`src/rtl/kbd_event_ctrl_if.sv`:
```
// Keyboard event controller bus: ps2_keyboard byte handshake plus CPU event-FIFO port.
// The controller uses the slave modport; the keyboard/CPU side uses master.
interface kbd_event_ctrl_if #(
  parameter int DEPTH = 8
);
  localparam int CW = $clog2(DEPTH) + 1;

  logic [7:0]    keydata;
  logic          ready;
  logic          overflow;
  logic          nextdata_n;
  logic          en;
  logic          ev_rd;
  logic          ev_valid;
  logic [9:0]    ev_data;
  logic [CW-1:0] ev_count;
  logic          ovf_clr;
  logic          ev_ovf;

  modport master (
    output keydata, ready, overflow, en, ev_rd, ovf_clr,
    input  nextdata_n, ev_valid, ev_data, ev_count, ev_ovf
  );

  modport slave (
    input  keydata, ready, overflow, en, ev_rd, ovf_clr,
    output nextdata_n, ev_valid, ev_data, ev_count, ev_ovf
  );
endinterface

```
`src/rtl/kbd_event_ctrl.sv`:
```
// Folds E0/F0/E1 scan-code prefixes into {ext,brk,code} events and queues them for software.
// Optional KBD_REPEAT_FILTER_EN drops typematic repeats of the currently held key.
module kbd_event_ctrl #(
  parameter int DEPTH   = 8,
  parameter int E1_SKIP = 7
) (
  input  logic            clk,
  input  logic            clrn,
  kbd_event_ctrl_if.slave bus
);
  localparam int AW = $clog2(DEPTH);
  localparam int CW = AW + 1;
  localparam int SW = $clog2(E1_SKIP + 1);

  typedef enum logic [1:0] {IDLE, POP, DEC} state_t;

  state_t                  state_q, state_d;
  logic                    nd_q, nd_d, latch;
  logic [7:0]              byte_q;
  logic                    ext_q, ext_d, brk_q, brk_d;
  logic [SW-1:0]           skip_q, skip_d;
  logic                    dec_push, push;
  logic [9:0]              dec_data;
  logic [DEPTH-1:0][9:0]   mem;
  logic [AW-1:0]           wr_ptr, rd_ptr;
  logic [CW-1:0]           count_q;
  logic                    ovf_q, full, empty, do_rd, do_wr, drop;

  // Byte handshake: latch in IDLE, strobe nextdata_n for the single POP cycle, decode in DEC.
  always_comb begin
    state_d = state_q;
    nd_d    = 1'b1;
    latch   = 1'b0;
    case (state_q)
      IDLE: if (bus.ready) begin state_d = POP; nd_d = 1'b0; latch = 1'b1; end
      POP:  state_d = DEC;
      default: state_d = IDLE;
    endcase
    if (bus.overflow) begin
      state_d = IDLE;
      nd_d    = 1'b1;
      latch   = 1'b0;
    end
  end

  always_comb begin
    dec_push = 1'b0;
    dec_data = '0;
    ext_d    = ext_q;
    brk_d    = brk_q;
    skip_d   = skip_q;
    if (state_q == DEC && bus.en) begin
      if (skip_q != '0) begin
        // Pause has no break code; its tail is swallowed and reported once.
        skip_d = skip_q - SW'(1);
        if (skip_q == SW'(1)) begin dec_push = 1'b1; dec_data = {2'b10, 8'hE1}; end
      end else begin
        case (byte_q)
          8'hE1: begin skip_d = SW'(E1_SKIP); ext_d = 1'b0; brk_d = 1'b0; end
          8'hE0: ext_d = 1'b1;
          8'hF0: brk_d = 1'b1;
          8'h00, 8'hAA, 8'hFA, 8'hFE, 8'hFF: begin ext_d = 1'b0; brk_d = 1'b0; end
          default: begin
            dec_push = 1'b1;
            dec_data = {ext_q, brk_q, byte_q};
            ext_d    = 1'b0;
            brk_d    = 1'b0;
          end
        endcase
      end
    end
    if (bus.overflow || !bus.en) begin
      ext_d  = 1'b0;
      brk_d  = 1'b0;
      skip_d = '0;
    end
    if (bus.overflow) dec_push = 1'b0;
  end

`ifdef KBD_REPEAT_FILTER_EN
  logic       held_v_q, held_v_d;
  logic [8:0] held_q, held_d;
  logic       held_hit;

  assign held_hit = held_v_q && (held_q == {dec_data[9], dec_data[7:0]});

  always_comb begin
    push     = dec_push;
    held_v_d = held_v_q;
    held_d   = held_q;
    if (dec_push) begin
      if (!dec_data[8]) begin
        if (held_hit) push = 1'b0;
        else begin held_v_d = 1'b1; held_d = {dec_data[9], dec_data[7:0]}; end
      end else if (held_hit) begin
        held_v_d = 1'b0;
      end
    end
    if (!bus.en) held_v_d = 1'b0;
  end

  always_ff @(posedge clk) begin
    if (!clrn) begin
      held_v_q <= 1'b0;
      held_q   <= '0;
    end else begin
      held_v_q <= held_v_d;
      held_q   <= held_d;
    end
  end
`else
  assign push = dec_push;
`endif

  assign full  = (count_q == CW'(DEPTH));
  assign empty = (count_q == '0);
  assign do_rd = bus.ev_rd && !empty;
  // A pop in the same cycle frees the slot, so a push into a full FIFO still lands.
  assign do_wr = push && (!full || do_rd);
  assign drop  = push && full && !do_rd;

  always_ff @(posedge clk) begin
    if (!clrn) begin
      state_q <= IDLE;
      nd_q    <= 1'b1;
      byte_q  <= '0;
      ext_q   <= 1'b0;
      brk_q   <= 1'b0;
      skip_q  <= '0;
      mem     <= '0;
      wr_ptr  <= '0;
      rd_ptr  <= '0;
      count_q <= '0;
      ovf_q   <= 1'b0;
    end else begin
      state_q <= state_d;
      nd_q    <= nd_d;
      if (latch) byte_q <= bus.keydata;
      ext_q   <= ext_d;
      brk_q   <= brk_d;
      skip_q  <= skip_d;
      if (do_wr) begin
        mem[wr_ptr] <= dec_data;
        wr_ptr      <= wr_ptr + AW'(1);
      end
      if (do_rd) rd_ptr <= rd_ptr + AW'(1);
      case ({do_wr, do_rd})
        2'b10:   count_q <= count_q + CW'(1);
        2'b01:   count_q <= count_q - CW'(1);
        default: count_q <= count_q;
      endcase
      if (bus.overflow || drop) ovf_q <= 1'b1;
      else if (bus.ovf_clr)     ovf_q <= 1'b0;
    end
  end

  assign bus.nextdata_n = nd_q;
  assign bus.ev_valid   = !empty;
  assign bus.ev_data    = mem[rd_ptr];
  assign bus.ev_count   = count_q;
  assign bus.ev_ovf     = ovf_q;
endmodule

```
`src/flat_wrapper.sv`:
```
// flat-port wrapper written by rule: the top's interface ports become plain ports
module kbd_event_ctrl_flat 
#(
  parameter int DEPTH   = 8,
  parameter int E1_SKIP = 7
)
  (clk, clrn, bus_keydata, bus_ready, bus_overflow, bus_en, bus_ev_rd, bus_ovf_clr, bus_nextdata_n, bus_ev_valid, bus_ev_data, bus_ev_count, bus_ev_ovf);
  kbd_event_ctrl_if #(.DEPTH(DEPTH)) bus_i ();
  input  logic clk;
  input  logic clrn;
  input wire logic [$bits(bus_i.keydata)-1:0] bus_keydata;
  input wire logic [$bits(bus_i.ready)-1:0] bus_ready;
  input wire logic [$bits(bus_i.overflow)-1:0] bus_overflow;
  input wire logic [$bits(bus_i.en)-1:0] bus_en;
  input wire logic [$bits(bus_i.ev_rd)-1:0] bus_ev_rd;
  input wire logic [$bits(bus_i.ovf_clr)-1:0] bus_ovf_clr;
  output wire logic [$bits(bus_i.nextdata_n)-1:0] bus_nextdata_n;
  output wire logic [$bits(bus_i.ev_valid)-1:0] bus_ev_valid;
  output wire logic [$bits(bus_i.ev_data)-1:0] bus_ev_data;
  output wire logic [$bits(bus_i.ev_count)-1:0] bus_ev_count;
  output wire logic [$bits(bus_i.ev_ovf)-1:0] bus_ev_ovf;
  assign bus_i.keydata = bus_keydata;
  assign bus_i.ready = bus_ready;
  assign bus_i.overflow = bus_overflow;
  assign bus_i.en = bus_en;
  assign bus_i.ev_rd = bus_ev_rd;
  assign bus_i.ovf_clr = bus_ovf_clr;
  assign bus_nextdata_n = bus_i.nextdata_n;
  assign bus_ev_valid = bus_i.ev_valid;
  assign bus_ev_data = bus_i.ev_data;
  assign bus_ev_count = bus_i.ev_count;
  assign bus_ev_ovf = bus_i.ev_ovf;
  kbd_event_ctrl #(.DEPTH(DEPTH), .E1_SKIP(E1_SKIP)) u_core (.clk(clk), .clrn(clrn), .bus(bus_i));
endmodule
```
`config.mk`:
```
export PLATFORM = ihp-sg13g2
export DESIGN_NAME = kbd_event_ctrl_flat
export DESIGN_NICKNAME = d
export VERILOG_FILES = /design/src/rtl/kbd_event_ctrl_if.sv /design/src/rtl/kbd_event_ctrl.sv /design/src/flat_wrapper.sv
export SDC_FILE = /design/constraint.sdc
export NUM_CORES = 1
export LEC_CHECK = 0
export BUFFER_PORTS_ARGS = -buffer_cell sg13g2_buf_2
export CORE_MARGIN = 30
export CORE_UTILIZATION = 55
export DETAILED_ROUTE_END_ITERATION = 8
export PLACE_DENSITY = 0.78
export SYNTH_ARGS = -nofsm -noshare
export SYNTH_HDL_FRONTEND = slang
export SYNTH_SLANG_ARGS = --single-unit
```
`constraint.sdc`:
```
create_clock -name clk -period 1.5 [get_ports clk]
set_input_delay 0.15 -clock clk [delete_from_list [all_inputs] [get_ports clk]]
set_output_delay 0.15 -clock clk [all_outputs]
set_load 0.02 [all_outputs]
```
`ihp-sg13g2_excerpts/config.mk`:
```
# Excerpt of ihp-sg13g2/config.mk
# The design's config.mk overrides what is set with ?=.
export DONT_USE_CELLS += \
sg13g2_lgcp_1 \
sg13g2_sighold \
sg13g2_slgcp_1 \
sg13g2_dfrbp_2
export CORE_MARGIN ?= 17.5
export PLACE_DENSITY ?= 0.65
export MIN_ROUTING_LAYER    ?= Metal2
export MAX_ROUTING_LAYER    ?= Metal5
```
`ihp-sg13g2_excerpts/tech.lef`:
```
# Excerpt of ihp-sg13g2/lef/sg13g2_tech.lef
LAYER Metal1
  TYPE ROUTING ;
  DIRECTION HORIZONTAL ;
  PITCH 0.42 ;
  WIDTH 0.16 ;
END Metal1
LAYER Metal2
  TYPE ROUTING ;
  DIRECTION VERTICAL ;
  PITCH 0.48 ;
  WIDTH 0.20 ;
END Metal2
LAYER Metal3
  TYPE ROUTING ;
  DIRECTION HORIZONTAL ;
  PITCH 0.42 ;
  WIDTH 0.20 ;
END Metal3
LAYER Metal4
  TYPE ROUTING ;
  DIRECTION VERTICAL ;
  PITCH 0.48 ;
  WIDTH 0.20 ;
END Metal4
LAYER Metal5
  TYPE ROUTING ;
  DIRECTION HORIZONTAL ;
  PITCH 0.42 ;
  WIDTH 0.20 ;
END Metal5
# Excerpt of ihp-sg13g2/lef/sg13g2_stdcell.lef
SITE CoreSite
  CLASS CORE ;
  SIZE 0.48 BY 3.78 ;
END CoreSite
```
`ihp-sg13g2_excerpts/setRC.tcl`:
```
# Excerpt of ihp-sg13g2/setRC.tcl
# Resistance in kohm and capacitance in pF, per um of wire. Final timing uses extracted values instead.
set_layer_rc -layer Metal2 -resistance 2.53519E-03 -capacitance 1.69121E-04
set_layer_rc -layer Metal3 -resistance 1.54329E-03 -capacitance 1.82832E-04
set_layer_rc -layer Metal4 -resistance 6.31424E-04 -capacitance 1.66454E-04
set_layer_rc -layer Metal5 -resistance 6.84051E-04 -capacitance 8.57431E-05
set_wire_rc -signal -resistance 2.07259E-03 -capacitance 1.73072E-04
set_wire_rc -clock -resistance 2.48603E-03 -capacitance 1.44812E-04
```
`ihp-sg13g2_excerpts/cells.lib`:
```
/* An excerpt, not the whole library; the values are those that the flow read. Cells: for some kinds
   of gate, the type with the most total area after synthesis of run 1. It also covers part of the
   worst setup path after layout of run 1. Delay tables are given for some arcs of that path. Where
   several tables fit an arc's edges, the slowest sets its delay; tables that set no delay on this
   path are left out. Further tables are examples, with their first few index points only. Other
   cells, attributes and tables are omitted. */
/* ihp-sg13g2/lib/sg13g2_stdcell_typ_1p20V_25C.lib */
library (sg13g2_stdcell_typ_1p20V_25C) {
  delay_model : table_lookup;
  capacitive_load_unit (1,pf);
  leakage_power_unit : "1pW";
  time_unit : "1ns";
  voltage_unit : "1V";
  nom_temperature : 25;
  nom_voltage : 1.2;
  operating_conditions (sg13g2_stdcell_typ_1p20V_25C) {
    process : 1;
    temperature : 25;
    voltage : 1.2;
  }
  lu_table_template (TIMING_DELAY_7x7ds1) {
    variable_1 : input_net_transition;
    variable_2 : total_output_net_capacitance;
  }
  power_lut_template (passive_POWER_7x1ds1) {
    variable_1 : input_transition_time;
  }
  cell (sg13g2_and2_1) {
    area : 9.072;
    cell_leakage_power : 137.61;
    pin (X) {
      direction : "output";
      function : "(A*B)";
      max_capacitance : 0.3;
    }
    pin (A) {
      direction : "input";
      capacitance : 0.00254256;
      rise_capacitance : 0.00254437;
      fall_capacitance : 0.00254074;
    }
    pin (B) {
      direction : "input";
      capacitance : 0.00253612;
      rise_capacitance : 0.0025895;
      fall_capacitance : 0.00248274;
    }
  }
  cell (sg13g2_buf_1) {
    area : 7.2576;
    cell_leakage_power : 110.317;
    pin (X) {
      direction : "output";
      function : "A";
      max_capacitance : 0.3;
      timing () {
        related_pin : "A";
        timing_sense : positive_unate;
        timing_type : combinational;
        cell_rise (TIMING_DELAY_7x7ds1) {
          index_1 ("0.0186, 0.0966, 0.174, 0.3294, 0.6408, 1.263, 2.5074");
          index_2 ("0.001, 0.0234, 0.039, 0.0648, 0.108, 0.18, 0.3");
          values ( \
            "0.0497009, 0.115315, 0.158891, 0.230819, 0.350969, 0.551218, 0.884669", \
            "0.0829743, 0.149228, 0.192875, 0.26469, 0.385024, 0.585176, 0.91895", \
            "0.103788, 0.170779, 0.214343, 0.286279, 0.406452, 0.606907, 0.940268", \
            "0.132908, 0.202704, 0.246186, 0.317797, 0.437829, 0.63809, 0.971759", \
            "0.172056, 0.249008, 0.292117, 0.363637, 0.483223, 0.683356, 1.01661", \
            "0.224761, 0.315172, 0.358203, 0.429152, 0.5489, 0.747993, 1.08054", \
            "0.295565, 0.406667, 0.45348, 0.525325, 0.64542, 0.845755, 1.1786" \
          );
        }
      }
    }
    pin (A) {
      direction : "input";
      capacitance : 0.00226339;
      rise_capacitance : 0.00229273;
      fall_capacitance : 0.00223405;
    }
  }
  cell (sg13g2_dfrbpq_1) {
    area : 48.9888;
    cell_leakage_power : 510.516;
    pin (Q) {
      direction : "output";
      function : "IQ";
      max_capacitance : 0.3;
    }
    pin (CLK) {
      direction : "input";
      capacitance : 0.00276968;
      rise_capacitance : 0.00296935;
      fall_capacitance : 0.00253673;
      internal_power () {
        rise_power (passive_POWER_7x1ds1) {
          index_1 ("0.0186, 0.0966, 0.174");
          values ( \
            "0.0110468, 0.0106605, 0.0106869" \
          );
        }
      }
    }
    pin (D) {
      direction : "input";
      capacitance : 0.00141962;
      rise_capacitance : 0.00140953;
      fall_capacitance : 0.00142972;
    }
    pin (RESET_B) {
      direction : "input";
      capacitance : 0.00508666;
      rise_capacitance : 0.00509659;
      fall_capacitance : 0.00507838;
    }
    ff (IQ,IQN) {
      clear : "RESET_B'";
      clocked_on : "CLK";
      next_state : "D";
    }
  }
  cell (sg13g2_mux2_1) {
    area : 18.144;
    cell_leakage_power : 246.339;
    pin (X) {
      direction : "output";
      function : "(!S*A0)+(S*A1)";
      max_capacitance : 0.3;
      timing () {
        related_pin : "S";
        timing_sense : negative_unate;
        timing_type : combinational;
        when : "(A0 * !A1)";
        cell_rise (TIMING_DELAY_7x7ds1) {
          index_1 ("0.0186, 0.0966, 0.174, 0.3294, 0.6408, 1.263, 2.5074");
          index_2 ("0.001, 0.0234, 0.039, 0.0648, 0.108, 0.18, 0.3");
          values ( \
            "0.115562, 0.184804, 0.228487, 0.300162, 0.420002, 0.619189, 0.950864", \
            "0.148863, 0.218209, 0.261906, 0.333675, 0.453421, 0.652689, 0.984593", \
            "0.169573, 0.238893, 0.282511, 0.354227, 0.473924, 0.673092, 1.00505", \
            "0.198968, 0.268352, 0.312032, 0.383808, 0.503451, 0.702602, 1.03451", \
            "0.239616, 0.309238, 0.352924, 0.424786, 0.544443, 0.743686, 1.07545", \
            "0.291374, 0.361519, 0.405289, 0.477068, 0.596893, 0.796155, 1.12786", \
            "0.354329, 0.426147, 0.46997, 0.541779, 0.661602, 0.861093, 1.19323" \
          );
        }
      }
    }
    pin (A0) {
      direction : "input";
      capacitance : 0.00278055;
      rise_capacitance : 0.00282301;
      fall_capacitance : 0.00273808;
    }
    pin (A1) {
      direction : "input";
      capacitance : 0.00288461;
      rise_capacitance : 0.0029269;
      fall_capacitance : 0.00284232;
    }
    pin (S) {
      direction : "input";
      capacitance : 0.00505031;
      rise_capacitance : 0.00509659;
      fall_capacitance : 0.00500403;
    }
  }
  cell (sg13g2_nand3_1) {
    area : 9.072;
    pin (Y) {
      direction : "output";
      function : "!(A*B*C)";
      max_capacitance : 0.3;
      timing () {
        related_pin : "C";
        timing_sense : negative_unate;
        timing_type : combinational;
        cell_rise (TIMING_DELAY_7x7ds1) {
          index_1 ("0.0186, 0.0966, 0.174, 0.3294, 0.6408, 1.263, 2.5074");
          index_2 ("0.001, 0.0234, 0.039, 0.0648, 0.108, 0.18, 0.3");
          values ( \
            "0.0313866, 0.0958941, 0.139441, 0.211636, 0.330721, 0.53022, 0.861751", \
            "0.0617536, 0.139592, 0.184045, 0.255866, 0.375537, 0.575159, 0.906614", \
            "0.0792797, 0.175198, 0.224006, 0.298042, 0.417999, 0.617091, 0.948859", \
            "0.102656, 0.231595, 0.291776, 0.376799, 0.503878, 0.705288, 1.03718", \
            "0.132787, 0.314283, 0.394878, 0.504831, 0.656829, 0.876483, 1.21634", \
            "0.167397, 0.421963, 0.536974, 0.685804, 0.887002, 1.15827, 1.54223", \
            "0.202573, 0.555001, 0.719473, 0.935239, 1.21367, 1.58174, 2.07117" \
          );
        }
      }
    }
    pin (A) {
      direction : "input";
      capacitance : 0.00287977;
      rise_capacitance : 0.00291574;
      fall_capacitance : 0.0028438;
    }
    pin (B) {
      direction : "input";
      capacitance : 0.00300949;
      rise_capacitance : 0.00311491;
      fall_capacitance : 0.00290407;
    }
    pin (C) {
      direction : "input";
      capacitance : 0.00297917;
      rise_capacitance : 0.00310025;
      fall_capacitance : 0.00285809;
    }
  }
}
```
# The excerpt's cells in the synthesized netlist of run 1
[synth_cell_usage]
columns = ["cell", "count", "total_area_um2"]
rows = [
  ["dfrbpq_1", 107, 5241.8],
  ["mux2_1", 87, 1578.5],
  ["and2_1", 85, 771.1],
  ["buf_1", 39, 283.0],
  ["nand3_1", 12, 108.9],
  ["other types (29)", 205, 2587.3],
  ["all cells", 535, 10570.7],
]

# Cell delays on the worst setup path of the routed design of run 1
# Extracted parasitics: loads include the wires, and delays are computed at the effective capacitance, not at the whole load.
[layout_path_start]
path_type = "register to register"
launch_clock_arrival_ns = 0.3441
[layout_path_arcs]
columns = ["cell", "arc", "edges", "input_wire_delay_ns", "input_slew_ns", "load_cap_pF", "arc_delay_ns", "t_out_ns"]
rows = [
  ["dfrbpq_2", "CLK -> Q", "rise -> fall", 0.0000, 0.0371, 0.0242, 0.2071, 0.5512],
  ["buf_8", "A -> X", "fall -> fall", 0.0004, 0.0496, 0.0229, 0.0855, 0.6371],
  ["nand3_1", "C -> Y", "fall -> rise", 0.0003, 0.0248, 0.0129, 0.0684, 0.7059],
  ["buf_1", "A -> X", "rise -> rise", 0.0001, 0.0699, 0.0057, 0.0854, 0.7914],
  ["and3_2", "C -> X", "rise -> rise", 0.0001, 0.0340, 0.0098, 0.1479, 0.9394],
  ["o21ai_1", "A2 -> Y", "rise -> fall", 0.0001, 0.0462, 0.0095, 0.0847, 1.0242],
  ["o21ai_1", "A1 -> Y", "fall -> rise", 0.0001, 0.0738, 0.0037, 0.1062, 1.1306],
  ["buf_2", "A -> X", "rise -> rise", 0.0000, 0.0757, 0.0331, 0.1327, 1.2633],
  ["nand4_1", "A -> Y", "rise -> fall", 0.0010, 0.0775, 0.0086, 0.1392, 1.4035],
  ["buf_2", "A -> X", "fall -> fall", 0.0001, 0.1333, 0.0302, 0.1487, 1.5523],
  ["buf_8", "A -> X", "fall -> fall", 0.0009, 0.0607, 0.0667, 0.1055, 1.6587],
  ["mux2_1", "S -> X", "fall -> rise", 0.0017, 0.0405, 0.0054, 0.1386, 1.7989],
]
[layout_capture]
arrival_ns = 1.7990
required_ns = 1.7254
path_slack_ns = -0.0735

==> key figures, run 1 <==
Timing
  • Worst-case hold slack: 0.0680 ns
  • Number of setup violations in the final report: 46
  • Pins over their fanout limit: 1
  • Max-slew headroom at the worst pin: 90.1%
  • Setup Skew: 0.00400 ns
  • Achievable frequency: 636 MHz
  • Number of pins with negative max-slew slack in the final report: 0
  • Slew at the pin closest to its max-slew limit: 0.249 ns
  • Shortest period the worst path allows: 1.57 ns
  • Period Utilization, post-route: 105%
  • Setup TNS Final: -1.67 ns
  • Worst-case setup margin in the final layout: -0.0735 ns
  • Number of hold violations in the final report: 0
  • RSZ-0062 raised after global routing: true

Run status
  • Violations in the final reports: max-fanout violations, negative setup slack
  • Run status: finished, violations left

Global route
  • Via count of the first global-routing pass: 4644
  • Largest net degree at the start of global routing: 17
  • All-Layer GR Usage: 6.93%
  • Initial antenna violation count: 0
  • First-pass GRT wire length: 31.3 mm
  • Final global-route overflow total: 0

Floorplan
  • Area of the core: 0.0188 mm2
  • Number of rows created at floorplan: 36
  • Floorplan die width: 199 um
  • IO Pins: 32
  • Count of inserted tapcells: 0
  • Vertical extent of the die: 199 um
  • Overall die area: 0.0395 mm2
  • Initial cell density of the core: 56.2%

Critical path
  • Crit Path Class: reg2reg
  • Cell count of the worst reg-to-reg path: 11
  • Startpoint type of the worst setup path: register
  • Required @ worst endpoint: 1.73 ns
  • Worst reg2reg path startpoint: u_core.byte_q[1]
  • Worst EP arrival: 1.80 ns
  • Setup slack of the most critical reg-to-reg path: -0.07 ns
  • Critical path endpoint category: register
  • Critical path peak fanout: 7
  • Start point of the critical path: u_core.byte_q[1]

Routing
  • Total vias in the final route: 4612
  • Metal2 WL: 11.6 mm
  • Routed wl Metal3: 7.75 mm
  • Residual antenna-violating net count after detailed routing: 0
  • Routed Metal4 length: 854 um
  • Initial drt markers: 223
  • Number of vias per cell: 5.98
  • Average wire per standard cell: 26.3 um
  • Total detailed-routing wirelength: 20.3 mm
  • Number of DRC violations after detailed routing: 0
  • DRT Pass-1 Iters: 4

Logic synthesis
  • Portion of the post-synthesis area used by sequential elements: 49.6%
  • Top cells by area, synth: dfrbpq_1, mux2_1, and2_1, mux4_1, buf_1
  • Most used DFF post-synth: dfrbpq_1
  • Post-synthesis cell type with the largest combined area: dfrbpq_1
  • Netlist area before placement: 0.0106 mm2
  • Synth cell types: 34
  • Yosys warning count: 1
  • Cells after Synth: 535
  • Yosys top cell area share: 49.6%
  • Number of synthesized register bits: 107
  • Post-synthesis average cell area: 19.8 um2

CTS
  • Clk buf depth: 2
  • TritonCTS clock tree: built
  • Skew-Pair Late Insertion Delay: 0.34 ns
  • Sink count of the clock tree: 107
  • H-tree lvl count: 4
  • Clock transition at the registers of the reported paths: 0.04 ns
  • TritonCTS buffer count: 17
  • Root buffer cell: buf_4

Power and ir drop
  • Power per unit of standard cell area: 480 mW/mm2
  • Peak ir drop on the vdd network: 5330 uV
  • Static Leak: 447 nW
  • Overall Power: 6.28 mW

Final layout
  • Area delta synth->final: 23.8%
  • Nets@finish: 783
  • Number of inserted diodes: 0
  • Non-Filler Instances: 771
  • End-of-flow core utilization: 69.6%
  • Fill count: 842
  • Non-Filler Cell Area, Final: 0.0131 mm2
  • Fraction of layout cells with a size suffix above 1: 15.4%
  • Most common library cell in the layout ignoring fill and taps: tiehi
  • Commonest non-fill, non-tap cells in the layout: tiehi, dfrbpq_1, mux2_1

Placed design
  • Cell Area, Placed: 0.0119 mm2
  • Detailed Place HPWL: 14.7 mm
  • Worst slack, placed: -0.198 ns
  • Total placed cells including tap cells: 705
  • GP Congestion: 0.484
  • PortBufs: 31

Worst hold path
  • Worst hold path class: in2reg
  • Worst hold path stage count: 3
  • Hold Path Origin: bus_keydata[5]

Run
  • # Max-Cap Violations: 0
[path summary, 6_finish.rpt]
path                                    endpoint
worst max register to register    u_core.mem[57]
worst min-delay path            u_core.byte_q[5]
worst min register to register      u_core.ext_q
worst max-delay path              u_core.mem[57]
[state kept, by name (all words and copies together), names as in the netlist]
| register | count |
|---|---|
| u_core.bus.nextdata_n | 1 |
| u_core.bus.ev_ovf | 1 |
| u_core.wr_ptr | 3 |
| u_core.rd_ptr | 3 |
| u_core.byte_q | 8 |
| u_core.mem | 80 |
| u_core.ext_q | 1 |
| u_core.state_q | 2 |
| u_core.bus.ev_count | 4 |
| u_core.brk_q | 1 |
| u_core.skip_q | 3 |
[timing repair]
action,in CTS,in global routing
hold buffers,4,0
endpoints found under the hold margin,4,0
setup buffers,26,23
pin swaps,10,23
endpoints found under the setup margin,95,95
gates resized for setup,21,41
[synth_stat cells, types with 4 or more instances]
library cell,number
buf_4,5
mux4_1,20
nand4_1,13
nor3_1,4
nand2_1,10
a21o_1,7
dfrbpq_1,107
nor4_1,8
or3_1,4
o21ai_1,25
xnor2_1,4
inv_1,13
buf_2,12
nand2b_1,7
nor2_1,21
mux2_1,87
and2_1,85
buf_1,39
nand3_1,12
a21oi_1,24
[critical path: stages (launching register included)]
cell	delay, ns
dfrbpq_2	0.21
buf_8	0.09
nand3_1	0.07
buf_1	0.09
and3_2	0.15
o21ai_1	0.08
o21ai_1	0.11
buf_2	0.13
nand4_1	0.14
buf_2	0.15
buf_8	0.11
mux2_1	0.14
[cell type report]
type | instances | area, um2 | area share [%]
sequential | 107 | 5260 | 40.2
clock inverter | 5 | 27.2 | 0.208
multi-input combinational | 356 | 4810 | 36.8
clock buffer | 17 | 392 | 2.99
tie | 107 | 777 | 5.93
inverter | 13 | 72.6 | 0.555
timing repair buffer | 166 | 1750 | 13.4
[per-layer routing]
metal   share of wire, %  global-route usage [%]
Metal2                57                    18.6
Metal3                38                    9.87
Metal4               4.2                   0.179
Metal5              0.11                       0
[cells by family (layout without fill, tap and decap cells)]
group | after synthesis | in the layout | synth area share, %
AO/OA/AOI/OAI | 60 | 60 | 5.56
XOR/XNOR | 7 | 7 | 0.961
buffers and inverters | 71 | 201 | 5.51
flip-flops | 107 | 107 | 49.6
multiplexers | 107 | 107 | 22.1
other | 1 | 107 | 0.0687
AND/OR/NAND/NOR | 182 | 182 | 16.2
[report_power, final]
| group | internal, mW | switching, mW |
|---|---|---|
| clock network | 0.817 | 0.685 |
| registers | 3.93 | 0.0366 |
| logic | 0.474 | 0.338 |
Note: power is estimated with default switching activity, not from simulation.
==> run 2: changes to the inputs <==
- CORE_ASPECT_RATIO: unset -> 0.5
==> key figures, run 2 (synthesis results as in run 1) <==
Routing
  • Residual antenna-violating net count after detailed routing: 0
  • Total vias in the final route: 4227
  • Initial drt markers: 168
  • Total detailed-routing wirelength: 19.1 mm
  • Average wire per standard cell: 26.3 um
  • Number of vias per cell: 5.83
  • Number of DRC violations after detailed routing: 0
  • DRT Pass-1 Iters: 4

Run status
  • Violations in the final reports: max-fanout violations, negative setup slack
  • Run status: finished, violations left

Timing
  • Max-slew headroom at the worst pin: 91.1%
  • Worst-case hold slack: 0.0363 ns
  • RSZ-0062 raised after global routing: true
  • Number of hold violations in the final report: 0
  • Number of setup violations in the final report: 4
  • Shortest period the worst path allows: 1.51 ns
  • Period Utilization, post-route: 101%
  • Slew at the pin closest to its max-slew limit: 0.223 ns
  • Achievable frequency: 660 MHz
  • Number of pins with negative max-slew slack in the final report: 0
  • Pins over their fanout limit: 1
  • Worst-case setup margin in the final layout: -0.0144 ns
  • Setup Skew: 0.00524 ns

Final layout
  • Number of flip-flops under the largest register name: 80
  • Number of inserted diodes: 0
  • Non-Filler Instances: 725
  • Fraction of layout cells with a size suffix above 1: 13.9%
  • End-of-flow core utilization: 69.7%
  • Non-Filler Cell Area, Final: 0.0129 mm2
  • Largest register by flop count: u_core.mem
  • Nets@finish: 737
  • Most common library cell in the layout ignoring fill and taps: tiehi
  • Commonest non-fill, non-tap cells in the layout: tiehi, dfrbpq_1, mux2_1
  • Area delta synth->final: 21.7%

Placed design
  • Worst slack, placed: -0.119 ns
  • GP Congestion: 0.492
  • Cell Area, Placed: 0.0118 mm2
  • Total placed cells including tap cells: 690
  • PortBufs: 31
  • Detailed Place HPWL: 14.2 mm

Critical path
  • Critical path endpoint category: register
  • Startpoint type of the worst setup path: register
  • Required @ worst endpoint: 1.68 ns
  • Worst EP arrival: 1.69 ns
  • Critical path peak fanout: 6
  • Crit Path Class: reg2reg

CTS
  • Clock transition at the registers of the reported paths: 0.03 ns
  • Sink count of the clock tree: 107
  • TritonCTS clock tree: built
  • Skew-Pair Late Insertion Delay: 0.30 ns
  • Clk buf depth: 2
  • Root buffer cell: buf_8
  • Post-cts hold buffer count: 0
  • TritonCTS buffer count: 17
  • H-tree lvl count: 4

Power and ir drop
  • Fraction of power consumed by sequential logic: 55.5%
  • Combinational group share of total power: 10.5%
  • Switching part of the total: 16.5%
  • Share of power burned in the clock network: 34.0%
  • Switching power total: 1.18 mW
  • Static Leak: 432 nW
  • Peak ir drop on the vdd network: 17200 uV
  • Power per unit of standard cell area: 555 mW/mm2
  • Internal power: 5.96 mW

Floorplan
  • IO Pins: 32
  • Area of the core: 0.0185 mm2
  • Floorplan die width: 256 um
  • Count of inserted tapcells: 0
  • Vertical extent of the die: 158 um
  • Overall die area: 0.0405 mm2
  • Initial cell density of the core: 57.3%
  • Number of rows created at floorplan: 25

Global route
  • All-Layer GR Usage: 6.27%
  • Final global-route overflow total: 0
  • Via count of the first global-routing pass: 4458
  • First-pass GRT wire length: 29.2 mm
  • Largest net degree at the start of global routing: 17
  • Initial antenna violation count: 0

Worst hold path
  • Worst hold path class: in2reg

Run
  • # Max-Cap Violations: 0
run 2: cell types whose count changed in the layout (fill, tap and decap cells not counted), moves of 2 or more:
cell,change
buf_2,-2
a21o_2,-2
a21o_1,+2
a21oi_2,-2
buf_16,+16
dlygate4sd3_1,-4
dfrbpq_2,+2
a21oi_1,+2
buf_8,-26
buf_1,-29
dfrbpq_1,-2
run 2: power by group through the flow:
| stage | combinational (mW) | sequential [mW] | clock [mW] |
|---|---|---|---|
| 6_report | 0.748 | 3.97 | 2.43 |
| 2_1_floorplan | 0.589 | 4.00 | 0 |
| 3_3_place_gp | 0.725 | 4.00 | 0 |
| 5_1_grt | 0.804 | 3.97 | 2.56 |
| 4_1_cts | 0.737 | 3.96 | 2.47 |
| 3_5_place_dp | 0.734 | 4.00 | 0 |
run 2: layout make-up:
type | instances | area [um2]
Clock buffer | 17 | 749
Clock inverter | 5 | 27.2
Fill cell | 839 | 5590
Inverter | 13 | 70.8
Multi-Input combinational cell | 356 | 4790
Sequential cell | 107 | 5260
Tie cell | 107 | 777
Timing Repair Buffer | 120 | 1200
run 2: critical path, stage by stage, from the launching register on:
cell and delay, ns:
dfrbpq_2 0.21, buf_1 0.11, nand3_1 0.09, a221oi_1 0.18, o21ai_1 0.14, buf_8 0.12
nor4_2 0.21, buf_2 0.17, mux2_1 0.17
run 2: stage by stage:
stage	setup TNS (ns)	power [mW]
global placement	-0.165	4.72
detailed placement	-2.81	4.73
floorplan	0	4.59
finish	-0.0406	7.15
global route	-1.12	7.34
CTS	0	7.16
run 2: path summary, 6_finish.rpt:
check,to,depth (start not counted),slack (ns),from
max,u_core.mem[2],8,-0.01,u_core.byte_q[4]
min,u_core.byte_q[3],3,0.04,bus_keydata[3]
max reg2reg,u_core.mem[2],8,-0.01,u_core.byte_q[4]
min reg2reg,u_core.state_q[1],1,0.28,u_core.state_q[1]
run 2: repair_timing:
action                                  4_1_cts  5_1_grt
setup buffers                                 1       12
pin swaps                                     4       14
gates resized for setup                       6       25
endpoints found under the setup margin       76       92
run 2: routing by layer:
metal | vias up | track usage, % | routed length, um
Metal1 | 2244 | - | -
Metal2 | 1865 | 14.8 | 9630
Metal3 | 111 | 10.5 | 8560
Metal4 | 7 | 0.143 | 765
Metal5 | - | 0.170 | 139
